<file path="config.mk">
export PLATFORM = asap7
export DESIGN_NAME = aes_key_schedule
export DESIGN_NICKNAME = d
export VERILOG_FILES = /design/src/rtl/aes_key_schedule.sv
export SDC_FILE = /design/constraint.sdc
export NUM_CORES = 1
export LEC_CHECK = 0
export BUFFER_PORTS_ARGS = -buffer_cell BUFx4_ASAP7_75t_R
export CORE_ASPECT_RATIO = 0.9
export CORE_MARGIN = 2
export CORE_UTILIZATION = 40
export CORNER = TC
export DETAILED_ROUTE_END_ITERATION = 8
export PLACE_DENSITY = 0.68
export SLEW_MARGIN = 20
export SYNTH_ARGS = -nofsm -noshare
export SYNTH_HDL_FRONTEND = slang
export SYNTH_SLANG_ARGS = --single-unit
export TNS_END_PERCENT = 30
</file>
<file path="constraint.sdc">
# times in ps, capacitances in fF
create_clock -name clock -period 557 [get_ports clock]
set_clock_uncertainty 5 [all_clocks]
set_input_delay 27.85 -clock clock [delete_from_list [all_inputs] [get_ports clock]]
set_output_delay 27.85 -clock clock [all_outputs]
set_load 3 [all_outputs]
</file>
<file path="src/rtl/aes_key_schedule.sv">
// Byte-serial AES-128 key expansion: loads the cipher key bytewise and streams round keys 0..10.
// Optional replay of the stored cipher key: define AES_KEY_SCHEDULE_REPLAY_EN.
module aes_key_schedule (
    input  logic       clock,
    input  logic       reset,
    input  logic [7:0] key_in,
    input  logic       key_valid,
    output logic       key_ready,
    output logic [7:0] rk_byte,
    output logic       rk_valid,
    input  logic       rk_ready,
    output logic [3:0] rk_round,
    output logic       rk_last,
    output logic       done,
    input  logic       replay
);

    // Entry i lives at bits [(255-i)*8 +: 8], so the index is {~i, 3'b000}.
    localparam logic [2047:0] SBOX = {
        128'h637c777bf26b6fc53001672bfed7ab76, 128'hca82c97dfa5947f0add4a2af9ca472c0,
        128'hb7fd9326363ff7cc34a5e5f171d83115, 128'h04c723c31896059a071280e2eb27b275,
        128'h09832c1a1b6e5aa0523bd6b329e32f84, 128'h53d100ed20fcb15b6acbbe394a4c58cf,
        128'hd0efaafb434d338545f9027f503c9fa8, 128'h51a3408f929d38f5bcb6da2110fff3d2,
        128'hcd0c13ec5f974417c4a77e3d645d1973, 128'h60814fdc222a908846eeb814de5e0bdb,
        128'he0323a0a4906245cc2d3ac629195e479, 128'he7c8376d8dd54ea96c56f4ea657aae08,
        128'hba78252e1ca6b4c6e8dd741f4bbd8b8a, 128'h703eb5664803f60e613557b986c11d9e,
        128'he1f8981169d98e949b1e87e9ce5528df, 128'h8ca1890dbfe6426841992d0fb054bb16
    };

    typedef enum logic [1:0] {LOAD, EMIT, EXPAND} state_e;

    state_e       state_q, state_d;
    logic [127:0] key_q, key_d;
    logic [3:0]   cnt_q, cnt_d;
    logic [3:0]   round_q, round_d;
    logic [7:0]   rcon_q, rcon_d;
    logic [2:0]   e_q, e_d;
    logic [31:0]  temp_q, temp_d;
    logic [7:0]   sbox_in, sbox_q;
    logic         done_q, done_d;
    logic [31:0]  w0n, w1n, w2n, w3n;
    logic [7:0]   rcon_next;

`ifdef AES_KEY_SCHEDULE_REPLAY_EN
    logic [127:0] copy_q, copy_d;
`else
    logic unused_replay;
    assign unused_replay = replay;
`endif

    assign w0n = key_q[127:96] ^ temp_q ^ {rcon_q, 24'h0};
    assign w1n = key_q[95:64] ^ w0n;
    assign w2n = key_q[63:32] ^ w1n;
    assign w3n = key_q[31:0] ^ w2n;
    assign rcon_next = {rcon_q[6:0], 1'b0} ^ (rcon_q[7] ? 8'h1B : 8'h00);

    always_comb begin
        state_d = state_q;
        key_d   = key_q;
        cnt_d   = cnt_q;
        round_d = round_q;
        rcon_d  = rcon_q;
        e_d     = e_q;
        temp_d  = temp_q;
        done_d  = 1'b0;
        sbox_in = '0;
`ifdef AES_KEY_SCHEDULE_REPLAY_EN
        copy_d  = copy_q;
`endif
        case (state_q)
            LOAD: begin
                if (key_valid) begin
                    key_d[{~cnt_q, 3'b000} +: 8] = key_in;
`ifdef AES_KEY_SCHEDULE_REPLAY_EN
                    copy_d[{~cnt_q, 3'b000} +: 8] = key_in;
`endif
                    cnt_d = cnt_q + 4'd1;
                    if (cnt_q == 4'd15) begin
                        state_d = EMIT;
                        round_d = '0;
                        rcon_d  = 8'h01;
                    end
                end
`ifdef AES_KEY_SCHEDULE_REPLAY_EN
                // Replay wins over a coincident key byte and leaves the copy intact.
                if (replay) begin
                    key_d   = copy_q;
                    copy_d  = copy_q;
                    cnt_d   = '0;
                    round_d = '0;
                    rcon_d  = 8'h01;
                    state_d = EMIT;
                end
`endif
            end
            EMIT: begin
                if (rk_ready) begin
                    cnt_d = cnt_q + 4'd1;
                    if (cnt_q == 4'd15) begin
                        if (round_q == 4'd10) begin
                            state_d = LOAD;
                            done_d  = 1'b1;
                        end else begin
                            state_d = EXPAND;
                            e_d     = '0;
                        end
                    end
                end
            end
            EXPAND: begin
                e_d = e_q + 3'd1;
                // S-box output lags its input by one cycle, so temp byte e-1 lands at step e.
                case (e_q)
                    3'd0: sbox_in = key_q[23:16];
                    3'd1: begin
                        sbox_in       = key_q[15:8];
                        temp_d[31:24] = sbox_q;
                    end
                    3'd2: begin
                        sbox_in       = key_q[7:0];
                        temp_d[23:16] = sbox_q;
                    end
                    3'd3: begin
                        sbox_in      = key_q[31:24];
                        temp_d[15:8] = sbox_q;
                    end
                    3'd4: temp_d[7:0] = sbox_q;
                    default: begin
                        key_d   = {w0n, w1n, w2n, w3n};
                        round_d = round_q + 4'd1;
                        rcon_d  = rcon_next;
                        cnt_d   = '0;
                        state_d = EMIT;
                    end
                endcase
            end
            default: state_d = LOAD;
        endcase
    end

    always_ff @(posedge clock) begin
        if (reset) begin
            state_q <= LOAD;
            key_q   <= '0;
            cnt_q   <= '0;
            round_q <= '0;
            rcon_q  <= 8'h01;
            e_q     <= '0;
            temp_q  <= '0;
            sbox_q  <= '0;
            done_q  <= 1'b0;
`ifdef AES_KEY_SCHEDULE_REPLAY_EN
            copy_q  <= '0;
`endif
        end else begin
            state_q <= state_d;
            key_q   <= key_d;
            cnt_q   <= cnt_d;
            round_q <= round_d;
            rcon_q  <= rcon_d;
            e_q     <= e_d;
            temp_q  <= temp_d;
            sbox_q  <= SBOX[{~sbox_in, 3'b000} +: 8];
            done_q  <= done_d;
`ifdef AES_KEY_SCHEDULE_REPLAY_EN
            copy_q  <= copy_d;
`endif
        end
    end

    assign key_ready = (state_q == LOAD);
    assign rk_valid  = (state_q == EMIT);
    assign rk_byte   = rk_valid ? key_q[{~cnt_q, 3'b000} +: 8] : '0;
    assign rk_round  = rk_valid ? round_q : '0;
    assign rk_last   = rk_valid && (cnt_q == 4'd15);
    assign done      = done_q;

endmodule

</file>
---- After elaboration in Yosys (flattened, before gate mapping) ----
Index checks and enable logic that the tools add are counted.
storage, ports and cells
  bits in registers ....................... 190
  logic and storage cells ................. 95
cells by class
  reductions and logical operators ........ 17
  muxes and demuxes ....................... 33
  add/sub/neg operators ................... 4
  shift-type cells ........................ 4
  bitwise operators ....................... 11
  equality and inequality tests ........... 14
operators with widths
  cell                                                                              number
  2048-bit by 12-bit variable part select with 8-bit output (first input constant)  1
  128-bit 2-to-1 mux                                                                2
  128-bit one-hot mux with 2 select lines                                           1
  32-bit XOR                                                                        5
  128-bit bitwise mux                                                               1
  8-bit by 9-bit variable shift with 128-bit output (first input constant)          1
  128-bit by 8-bit variable part select with 8-bit output                           1
  8-bit by 9-bit variable part select with 128-bit output                           1
  8-bit 2-to-1 mux                                                                  5
  8-bit one-hot mux with 4 select lines                                             1
  4-bit 2-to-1 mux                                                                  7
  8-bit one-hot mux with 2 select lines                                             1
  2-bit 2-to-1 mux                                                                  6
  4-bit one-hot mux with 3 select lines                                             1
  4-bit AND reduction                                                               3
  3-bit 2-to-1 mux                                                                  3
  7-bit negation with 9-bit output                                                  1
  4-bit by 1-bit adder with 4-bit output (second input constant)                    2
  4-bit == test (second input constant)                                             2
  8-bit NOT                                                                         1
  4-bit one-hot mux with 2 select lines                                             1
  2-bit AND reduction                                                               4
  8-bit by 5-bit XOR with 8-bit output                                              1
  3-bit by 2-bit == test with 1-bit output (second input constant)                  2
  22 further kinds                                                                  29

---- Depth between registers and ports, before layout ----
Gate-level depths: netlist of the first run.
  word-level depth ........................ 7
  depth in mapped cells ................... 12

---- Worst setup path after synthesis of the first run ----
OpenSTA, ideal clock, no wires.
  path kind ............................... register to register
  from .................................... reg e_q[0]
  to ...................................... reg sbox_q[4]
  setup slack ............................. 151.1 ps
  arrival ................................. 380.3 ps
  data required time ...................... 531.4 ps
  cell stages (with the launch flop) ...... 12
  period minus slack after synthesis ...... 405.9 ps
  cells stage by stage .................... DFFHQNx1 -> BUFx6f -> BUFx3 -> OA211x2 -> OA211x2 -> BUFx3 -> BUFx3 -> OA211x2 -> AO32x1 -> AND2x2 -> OR5x1 -> OAI21x1
on the way
  cells in the longest elaborated chain, start to end .. 5
ends and longest elaborated chain
  what                                                                    RTL line  text
  start: declaration                                                      37        logic [2:0] e_q, e_d;
  start signal: assignment                                                148       e_q <= '0;
  start signal: assignment                                                161       e_q <= e_d;
  3-bit by 2-bit == test with 1-bit output, or another cell as far along  113       case (e_q)
  8-bit one-hot mux with 4 select lines (*)                               113
  8-bit 2-to-1 mux (*)                                                    70        case (state_q)
  8-bit NOT (*)                                                           163       sbox_q <= SBOX[{~sbox_in, 3'b000} +: 8];
  2048-bit by 12-bit variable part select with 8-bit output (*)           163
  end signal: assignment                                                  163
  end: declaration                                                        39        logic [7:0] sbox_in, sbox_q;
Every way passes the cells marked *; elsewhere a longest branch is shown, timed or not.
A chain may end at the register's enable or synchronous reset.

---- Worst setup path after layout of the first run ----
  from .................................... reg cnt_q[0]
  to ...................................... out rk_byte[1]
on the way
  cells in the longest elaborated chain, start to end .. 3
ends and longest elaborated chain
  what                                                     RTL line  text
  start: declaration                                       34        logic [3:0] cnt_q, cnt_d;
  start signal: assignment                                 158       cnt_q <= cnt_d;
  4-bit NOT                                                173       assign rk_byte = rk_valid ? key_q[{~cnt_q, 3'b000} +: 8] : '0;
  128-bit by 8-bit variable part select with 8-bit output  173
  8-bit 2-to-1 mux                                         173
  end: declaration                                         9         output logic [7:0] rk_byte,
No other way between the ends.

==> results of run 1 <==
kinds of logic after synthesis:
logic type	count (synthesis)	synth area share, %
compound gates	714	36.4
xor+xnor	120	8.45
fa+ha+maj	1	0.0576
buf+inv	271	7.94
flops	190	24.3
simple gates	578	22.8
routing by layer:
| metal | vias to the layer above | GRT usage [%] | wire length, µm |
|---|---|---|---|
| M3 | 2333 | 20.3 | 3290 |
| M5 | 2 | 1.94 | 207 |
| M4 | 229 | 3.51 | 1190 |
| M6 | 0 | 0 | 0 |
| M2 | 10500 | 24.6 | 2370 |
| M7 | - | 0 | 0 |
| M1 | 6742 | - | - |
worst reg2reg max path: cells and delay by family, from the launching register on:
kind / cells / stage delay [ps]
AO/OA/AOI/OAI: 5 / 204
AND/OR/NAND/NOR: 3 / 125
flip-flops: 1 / 89
buffers and inverters: 2 / 74
power by group:
group	total (µW)	switching, µW	internal, µW	leakage [µW]
clock	480	200	280	0.0128
combinational	122	64.0	57.6	0.200
sequential	422	7.70	414	0.0417
total	1020	272	752	0.255
flip-flops by register name, summed over array words and instances, names as in the netlist:
name,count
temp_q,32
state_q,2
sbox_q,8
done,1
rcon_q,8
round_q,4
key_q,128
e_q,3
cnt_q,4
cell usage in the layout (no fill, tap or decap), types with 4 or more instances in the layout:
master / n
DFFHQNx1: 190
NAND2x1: 177
OA211x2: 166
OA21x2: 139
AO21x1: 131
AND2x2: 119
AND3x1: 86
XNOR2x2: 80
INVx1: 79
OR3x1: 69
AO32x1: 64
AO221x1: 60
NOR2x1: 42
XOR2x2: 40
BUFx3: 40
OAI21x1: 31
AND4x1: 31
BUFx4: 27
AOI21x1: 25
OR4x1: 22
OR2x2: 17
AO22x1: 16
OAI22x1: 16
BUFx16f: 16
AOI211x1: 15
AO33x2: 15
AOI22x1: 12
BUFx6f: 8
OA33x2: 7
OA22x2: 6
OR5x1: 5
NAND3x1: 5
AO31x2: 4
stage by stage:
stage | hold slack, ps | std cells | setup WS [ps] | total power, µW
after floorplan | 24.9 | 1874 | 151 | 535
after global placement | 52.7 | 1927 | 62.2 | 554
after CTS | 3.31 | 1962 | 35.7 | 1020
after detailed placement | 54.1 | 1927 | 59.1 | 554
final | 4.94 | 1962 | 26.9 | 1020
after global routing | 2.55 | 1962 | 17.5 | 1040
layout make-up:
| class | count | area, µm² | area share [%] |
|---|---|---|---|
| multi-input combinational | 1413 | 154 | 65.6 |
| timing repair buffer | 78 | 7.64 | 3.25 |
| inverter | 83 | 3.73 | 1.59 |
| tap | 166 | 4.84 | 2.06 |
| clock inverter | 11 | 2.41 | 1.02 |
| sequential | 190 | 55.4 | 23.6 |
| clock buffer | 21 | 6.82 | 2.90 |
how the worst max path moves through the flow:
stage          startpoint    endpoint  slack, ps  cells after the start
3_3_place_gp       e_q[2]   sbox_q[3]         62                     10
4_1_cts          cnt_q[0]  rk_byte[4]         36                      8
3_5_place_dp       e_q[2]   sbox_q[3]         59                     10
2_1_floorplan      e_q[0]   sbox_q[4]        151                     11
5_1_grt          cnt_q[0]  rk_byte[4]         18                      8
6_report         cnt_q[0]  rk_byte[1]         27                      8
timing repair:
item	CTS	global route
setup endpoints to repair	0	0
hold buffers	3	0
hold endpoints to repair	13	0
==> reports/summary.txt, run 1 <==
Clock Tree Buf Depth -> 2
actual slew at the worst max-slew pin -> 198 ps
PD cells -> 4350 nW/µm²
R2R Path End -> sbox_q[3]
Setup Viol. Count Final -> 0
CP required -> 524 ps
DP Wirelength -> 4840 µm
Fin. Hold Viols -> 0
worst path cell trace -> BUFx3 > NAND2x1 > OA21x2 > OA21x2 > OA21x2 > OR3x1 > AOI21x1 > BUFx4
kind of critical path -> flip-flop to primary output
reg2reg start -> e_q[2]
Resize count post-CTS -> 0
CP Buf/Inv Count -> 2
most frequent CP cell -> OA21x2
Die H -> 26.6 µm
Synth Warn # -> 1
Post-CTS Setup Repair Bufs -> 0
HP Start -> rk_ready
hold-critical path depth -> 4
Cell variety after synth -> 42
synth cell count leaders -> DFFHQNx1 (190), NAND2x1 (177), BUFx2 (167)
final core utilization -> 41.9%
Remaining DRCs -> 0
R2R depth -> 10
nets -> 1796
Antenna diodes -> 0
max incr delay on CP -> 92 ps
initial core utilization -> 40.6%
Leak Pwr -> 0.255 µW
Overflow after GRT -> 0
part of the Yosys area used for sequential elements -> 24.3%
H-tree Lvls -> 4
Ports -> 29
synth top area cells -> DFFHQNx1 (24%), OA211x2 (8.5%), NAND2x1 (6.8%)
post-route ant nets -> 0
most common cell in the synthesized netlist -> DFFHQNx1
CP delay by family, top -> simple AND/OR/NAND/NOR gates
worst skew pair latency -> 84 ps
die area -> 777 µm²
Die Wd -> 29.2 µm
synthesized area per cell -> 0.122 µm²
Root Buffer -> BUFx8
critical path peak fanout -> 23
Setup Total Neg Slack -> 0 ps
asr flop ratio synth -> 0%
Synth Register Bits -> 190
Area growth syn-to-layout -> 3.23%
maximum vdd drop -> 2.38 mV
DR vias/cell -> 10.1
gr usage total -> 10.4%
RSZ-0062 raised after global routing -> false
fin. max-slew vios -> 0
Setup crit end kind -> primary output
DR vias -> 19800
top_reg_cell synth -> DFFHQNx1
FMAX -> 1890 MHz
slowest CP cell -> NAND2x1
Initial DRT Pass Iterations -> 4
R2R setup slack -> 44 ps
minimum clock period -> 530 ps
overall routed net length -> 7060 µm
startpoint types -> flip-flop
outcome -> finished clean
largest net degree at the start of global routing -> 89
Tcrit/Tclk final -> 95.2%
vias in the first global route -> 16200
Port Buffers -> 27
worst min path class -> input port to flip-flop
Hold Path End -> done
Cell Area, Placed -> 226 µm²
first-pass GRT wire length -> 10100 µm
post-synth net total -> 1887
layout cell share with drive strength beyond 1 -> 39.8%
CTS tree -> done
Yosys top cell by area -> DFFHQNx1
crit path DAT -> 497 ps
CTS buffer count -> 17
wire length per cell -> 3.60 µm
number of fillers in the final layout -> 2620
CTS sink count -> 190
Post-Syn Area -> 228 µm²
Worst-path clk slew -> 16 ps
cells after synthesis -> 1874
routability cong. -> 0.641
1st-iter DRT viols -> 834
Slew Limit Headroom -> 38.0%
max-cap viol count -> 0
Synth top area share -> 24.3%
Cell Rows -> 83
Final Cell Area -> 235 µm²
Core ar. -> 562 µm²
No activity file was read; power rests on OpenSTA's default activity.
==> run 2: changes to the inputs <==
--- a/config.mk
+++ b/config.mk
@@ -7,10 +7,11 @@
 export LEC_CHECK = 0
 export BUFFER_PORTS_ARGS = -buffer_cell BUFx4_ASAP7_75t_R
 export CORE_ASPECT_RATIO = 0.9
-export CORE_MARGIN = 2
+export CORE_MARGIN = 1.2
 export CORE_UTILIZATION = 40
 export CORNER = TC
 export DETAILED_ROUTE_END_ITERATION = 8
+export MAX_ROUTING_LAYER = M5
 export PLACE_DENSITY = 0.68
 export SLEW_MARGIN = 20
 export SYNTH_ARGS = -nofsm -noshare
==> reports/summary.txt, run 2 (synthesis gave the netlist of run 1 again) <==
Hold Slack -> 3.51 ps
PD cells -> 4190 nW/µm²
max-cap viol count -> 0
nets -> 1798
Leak Pwr -> 0.253 µW
outcome -> finished clean
Ports -> 29
Tot Pwr -> 984 µW
first-pass GRT wire length -> 10100 µm
Overflow after GRT -> 0
Gate power share -> 12.5%
maximum vdd drop -> 2.43 mV
overall routed net length -> 7100 µm
layout cell share with drive strength beyond 1 -> 39.9%
CTS tree -> done
H-tree Lvls -> 4
routability cong. -> 0.744
wire length per cell -> 3.54 µm
number of fillers in the final layout -> 2697
DR vias/cell -> 9.83
leading cell types in the layout, fill and taps excluded -> DFFHQNx1 (189), NAND2x1 (177), OA211x2 (166)
startpoint types -> flip-flop
max reg flops -> 128
Worst-path clk slew -> 15 ps
Tcrit/Tclk final -> 96.1%
Core ar. -> 563 µm²
switching portion of total power -> 25.3%
kind of critical path -> flip-flop to primary output
Antenna diodes -> 0
Resize count post-CTS -> 0
Remaining DRCs -> 0
post-route ant nets -> 0
biggest regs -> key_q x128, temp_q x32
Port Buffers -> 27
RSZ-0062 raised after global routing -> false
Post-CTS Setup Repair Bufs -> 0
minimum clock period -> 535 ps
CP required -> 524 ps
critical path peak fanout -> 21
Area growth syn-to-layout -> 3.08%
Setup crit end kind -> primary output
Cell Rows -> 83
Setup Viol. Count Final -> 0
Die Wd -> 27.6 µm
R2R depth -> 9
pre-CTS setup slack -> 64.8 ps
CTS sink count -> 190
register share of total power -> 43.0%
Fin. Hold Viols -> 0
worst min path class -> input port to flip-flop
worst skew pair latency -> 82 ps
DR vias -> 19700
most common cell after layout, fill and taps aside -> DFFHQNx1
Initial DRT Pass Iterations -> 5
gr usage total -> 15.5%
final setup margin -> 21.7 ps
CTS buffer count -> 17
Root Buffer -> BUFx8
die area -> 690 µm²
hold-critical path depth -> 4
Clk pwr share -> 44.5%
1st-iter DRT viols -> 889
Die H -> 25.0 µm
initial core utilization -> 40.5%
Clock Tree Buf Depth -> 2
crit path DAT -> 502 ps
vias in the first global route -> 16200
FMAX -> 1870 MHz
Psw -> 249 µW
DP Wirelength -> 4850 µm
largest net degree at the start of global routing -> 102
fin. max-slew vios -> 0
Top reg by flops -> key_q
Slew Limit Headroom -> 1.10%
Setup Total Neg Slack -> 0 ps
actual slew at the worst max-slew pin -> 316 ps
Pint -> 734 µW
[run 2: area by class of cell]
type	count	area, µm²	area share [%]
clock buffers	27	6.88	2.93
clock inverters	4	0.656	0.279
inverters	83	3.73	1.59
multi-input cells	1413	154	65.7
flip-flops and latches	190	55.4	23.6
well taps	208	6.07	2.58
repair buffers	80	7.76	3.30
[run 2: power groups by stage]
stage,logic (µW),registers (µW),clock network [µW]
2_1_floorplan,102,433,0
3_3_place_gp,119,435,0
3_5_place_dp,120,435,0
4_1_cts,121,423,436
5_1_grt,126,423,450
6_report,123,423,438
[run 2: final timing paths]
| kind | endpoint | slack (ps) | from |
|---|---|---|---|
| hold reg to reg | key_q[97] | 59 | key_q[97] |
| setup reg to reg | sbox_q[7] | 48 | e_q[2] |
| setup / recovery | rk_byte[1] | 22 | cnt_q[1] |
| hold / removal | done | 4 | rk_ready |
[run 2: what timing repair did]
item                       4_1_cts  5_1_grt
setup endpoints to repair        0        0
hold buffers                     3        0
hold endpoints to repair        14        0
[run 2: per-stage QoR]
step	instance area, µm²	std cells	utilization [%]
finish	235	2005	41.7
global route	235	2005	41.7
CTS	235	2005	41.7
detailed placement	227	1971	40.4
global placement	227	1971	40.4
floorplan	228	1874	-
[run 2: metal layers]
layer  up-vias  wire length, µm  part of all wire, %  global-route usage, %
M1        6745                -                    -                      -
M2       10600             2450                   34                   28.8
M3        2174             3330                   47                   23.4
M4         219             1140                   16                   3.67
M5           0              184                  2.6                   2.01
M6           0                0                    0                      -
M7           -                0                    0                      -
[run 2: worst max-delay path: stages (launching register included)]
cell and delay (ps):
DFFHQNx2 103, BUFx3 53, NAND2x1 85, OA21x2 48, OA21x2 23, OA21x2 24
OR3x1 21, AOI21x1 13, BUFx4 39
==> run 3: changes to the inputs <==
--- a/config.mk
+++ b/config.mk
@@ -6,7 +6,6 @@
 export NUM_CORES = 1
 export LEC_CHECK = 0
 export BUFFER_PORTS_ARGS = -buffer_cell BUFx4_ASAP7_75t_R
-export CORE_ASPECT_RATIO = 0.9
 export CORE_MARGIN = 1.2
 export CORE_UTILIZATION = 40
 export CORNER = TC
==> reports/summary.txt, run 3 (synthesis gave the netlist of run 1 again) <==
outcome -> finished clean
Slew Limit Headroom -> 32.1%
1st-iter DRT viols -> 672
initial core utilization -> 40.7%
Fin. Hold Viols -> 0
Ports -> 29
Core ar. -> 559 µm²
CP delay by family, top -> simple AND/OR/NAND/NOR gates
vias in the first global route -> 16200
crit path DAT -> 502 ps
Root Buffer -> BUFx8
Critical Path Stages -> 8
R2R depth -> 9
worst setup path endpoint -> rk_byte[4]
Antenna diodes -> 0
die area -> 690 µm²
Die H -> 26.3 µm
Port Buffers -> 27
Overflow after GRT -> 0
Setup Total Neg Slack -> 0 ps
most frequent CP cell -> OA21x2
minimum clock period -> 535 ps
Cells after DPL -> 1930
first-pass GRT wire length -> 10000 µm
final cell count without fillers -> 1966
max incr delay on CP -> 100 ps
max reg flops -> 128
M2 wire length -> 2270 µm
R2R setup slack -> 23 ps
DP Wirelength -> 4790 µm
worst path cell trace -> BUFx6f > NAND2x1 > OA21x2 > OA21x2 > OA21x2 > OR3x1 > AOI21x1 > BUFx4
RSZ-0062 raised after global routing -> false
CP startpoint -> cnt_q[1]
FMAX -> 1870 MHz
WL M3 -> 3400 µm
critical path peak fanout -> 30
nets -> 1792
DR vias/cell -> 9.84
final core utilization -> 42.0%
leading cell types in the layout, fill and taps excluded -> DFFHQNx1 (189), NAND2x1 (177), OA211x2 (166)
worst skew pair latency -> 90 ps
slowest CP cell -> DFFHQNx2
Area growth syn-to-layout -> 3.08%
routability cong. -> 0.735
CTS sink count -> 190
startpoint types -> flip-flop
WL M4 -> 1110 µm
worst min path class -> input port to flip-flop
Remaining DRCs -> 0
reg2reg start -> e_q[0]
H-tree Lvls -> 4
Initial DRT Pass Iterations -> 5
Cell Rows -> 87
Tcrit/Tclk final -> 96.0%
Tot Pwr -> 1020 µW
kind of critical path -> flip-flop to primary output
largest net degree at the start of global routing -> 116
Clock Tree Buf Depth -> 2
actual slew at the worst max-slew pin -> 217 ps
CP Buf/Inv Count -> 2
biggest regs -> key_q x128, temp_q x32
Resize count post-CTS -> 0
Worst-path clk slew -> 16 ps
Leak Pwr -> 0.254 µW
CP required -> 524 ps
Hold Slack -> 1.64 ps
CTS buffer count -> 17
Setup crit end kind -> primary output
overall routed net length -> 6970 µm
maximum vdd drop -> 2.23 mV
Setup Viol. Count Final -> 0
gr usage total -> 15.1%
most common cell after layout, fill and taps aside -> DFFHQNx1
Top reg by flops -> key_q
fin. max-slew vios -> 0
wire length per cell -> 3.54 µm
post-route ant nets -> 0
max-cap viol count -> 0
Die Wd -> 26.3 µm
layout cell share with drive strength beyond 1 -> 39.7%
PD cells -> 4320 nW/µm²
R2R Path End -> sbox_q[2]
CTS tree -> done
DR vias -> 19300
## run 3: changes by cell type in the layout (fill, tap and decap cells not counted)
cell / before / now
BUFx10: 3 / 4
BUFx24: 1 / 3
BUFx3: 43 / 34
BUFx4f: 2 / 0
BUFx6f: 7 / 6
CKINVDCx5p33: 1 / 2
CKINVDCx6p67: 0 / 1
CKINVDCx8: 0 / 1
INVx3: 1 / 3
INVx5: 1 / 0
INVx6: 2 / 1
INVx8: 0 / 1
## run 3: area by class of cell
| class | count | area [µm²] |
|---|---|---|
| Multi-Input combinational cell | 1413 | 154 |
| Tap cell | 174 | 5.07 |
| Timing Repair Buffer | 74 | 7.51 |
| Clock inverter | 8 | 1.72 |
| Inverter | 83 | 3.73 |
| Fill cell | 2645 | 324 |
| Sequential cell | 190 | 55.4 |
| Clock buffer | 24 | 7.04 |
## run 3: metrics by stage
| stage | cell area (µm²) | worst slack [ps] |
|---|---|---|
| 2_1_floorplan | 228 | 151 |
| 6_report | 235 | 22.3 |
| 3_3_place_gp | 226 | 52.1 |
| 4_1_cts | 235 | 32.4 |
| 3_5_place_dp | 226 | 47.0 |
| 5_1_grt | 235 | 11.5 |
## run 3: repair_timing
item | in CTS | in global routing
endpoints found under the hold margin | 13 | 0
endpoints found under the setup margin | 0 | 0
setup buffers | 0 | 0
hold buffers | 4 | 0
## run 3: worst min path at each step
| stage | start | end | slack [ps] | cells past startpoint |
|---|---|---|---|---|
| 2_1_floorplan | rk_ready | done | 25 | 1 |
| 3_3_place_gp | rk_ready | done | 52 | 2 |
| 3_5_place_dp | rk_ready | done | 53 | 2 |
| 4_1_cts | key_in[1] | key_q[57] | 6 | 4 |
| 5_1_grt | key_in[3] | key_q[59] | 0.6 | 4 |
| 6_report | key_in[0] | key_q[56] | 2 | 4 |
## run 3: worst register-to-register path, stage delays in order (launching register included)
cell and delay (ps):
DFFHQNx1 103, INVx1 65, OR3x1 51, AO31x2 54
NAND2x1 80, NAND2x1 24, OA211x2 36, OR3x1 34
OA211x2 40, OA211x2 33
## run 3: power by group
| part | leakage [µW] | internal (µW) | switching [µW] | total (µW) |
|---|---|---|---|---|
| clock network | 0.0123 | 280 | 191 | 471 |
| registers | 0.0418 | 414 | 7.97 | 422 |
| logic | 0.200 | 57.7 | 64.1 | 122 |
| total | 0.254 | 752 | 263 | 1020 |
## run 3: routing by layer
layer	global-route usage [%]	part of all wire (%)	vias up
M1	-	-	6734
M2	26.9	33	10400
M3	23.6	49	2022
M4	3.47	16	230
M5	2.22	2.8	0
M6	-	0	0
M7	-	0	-
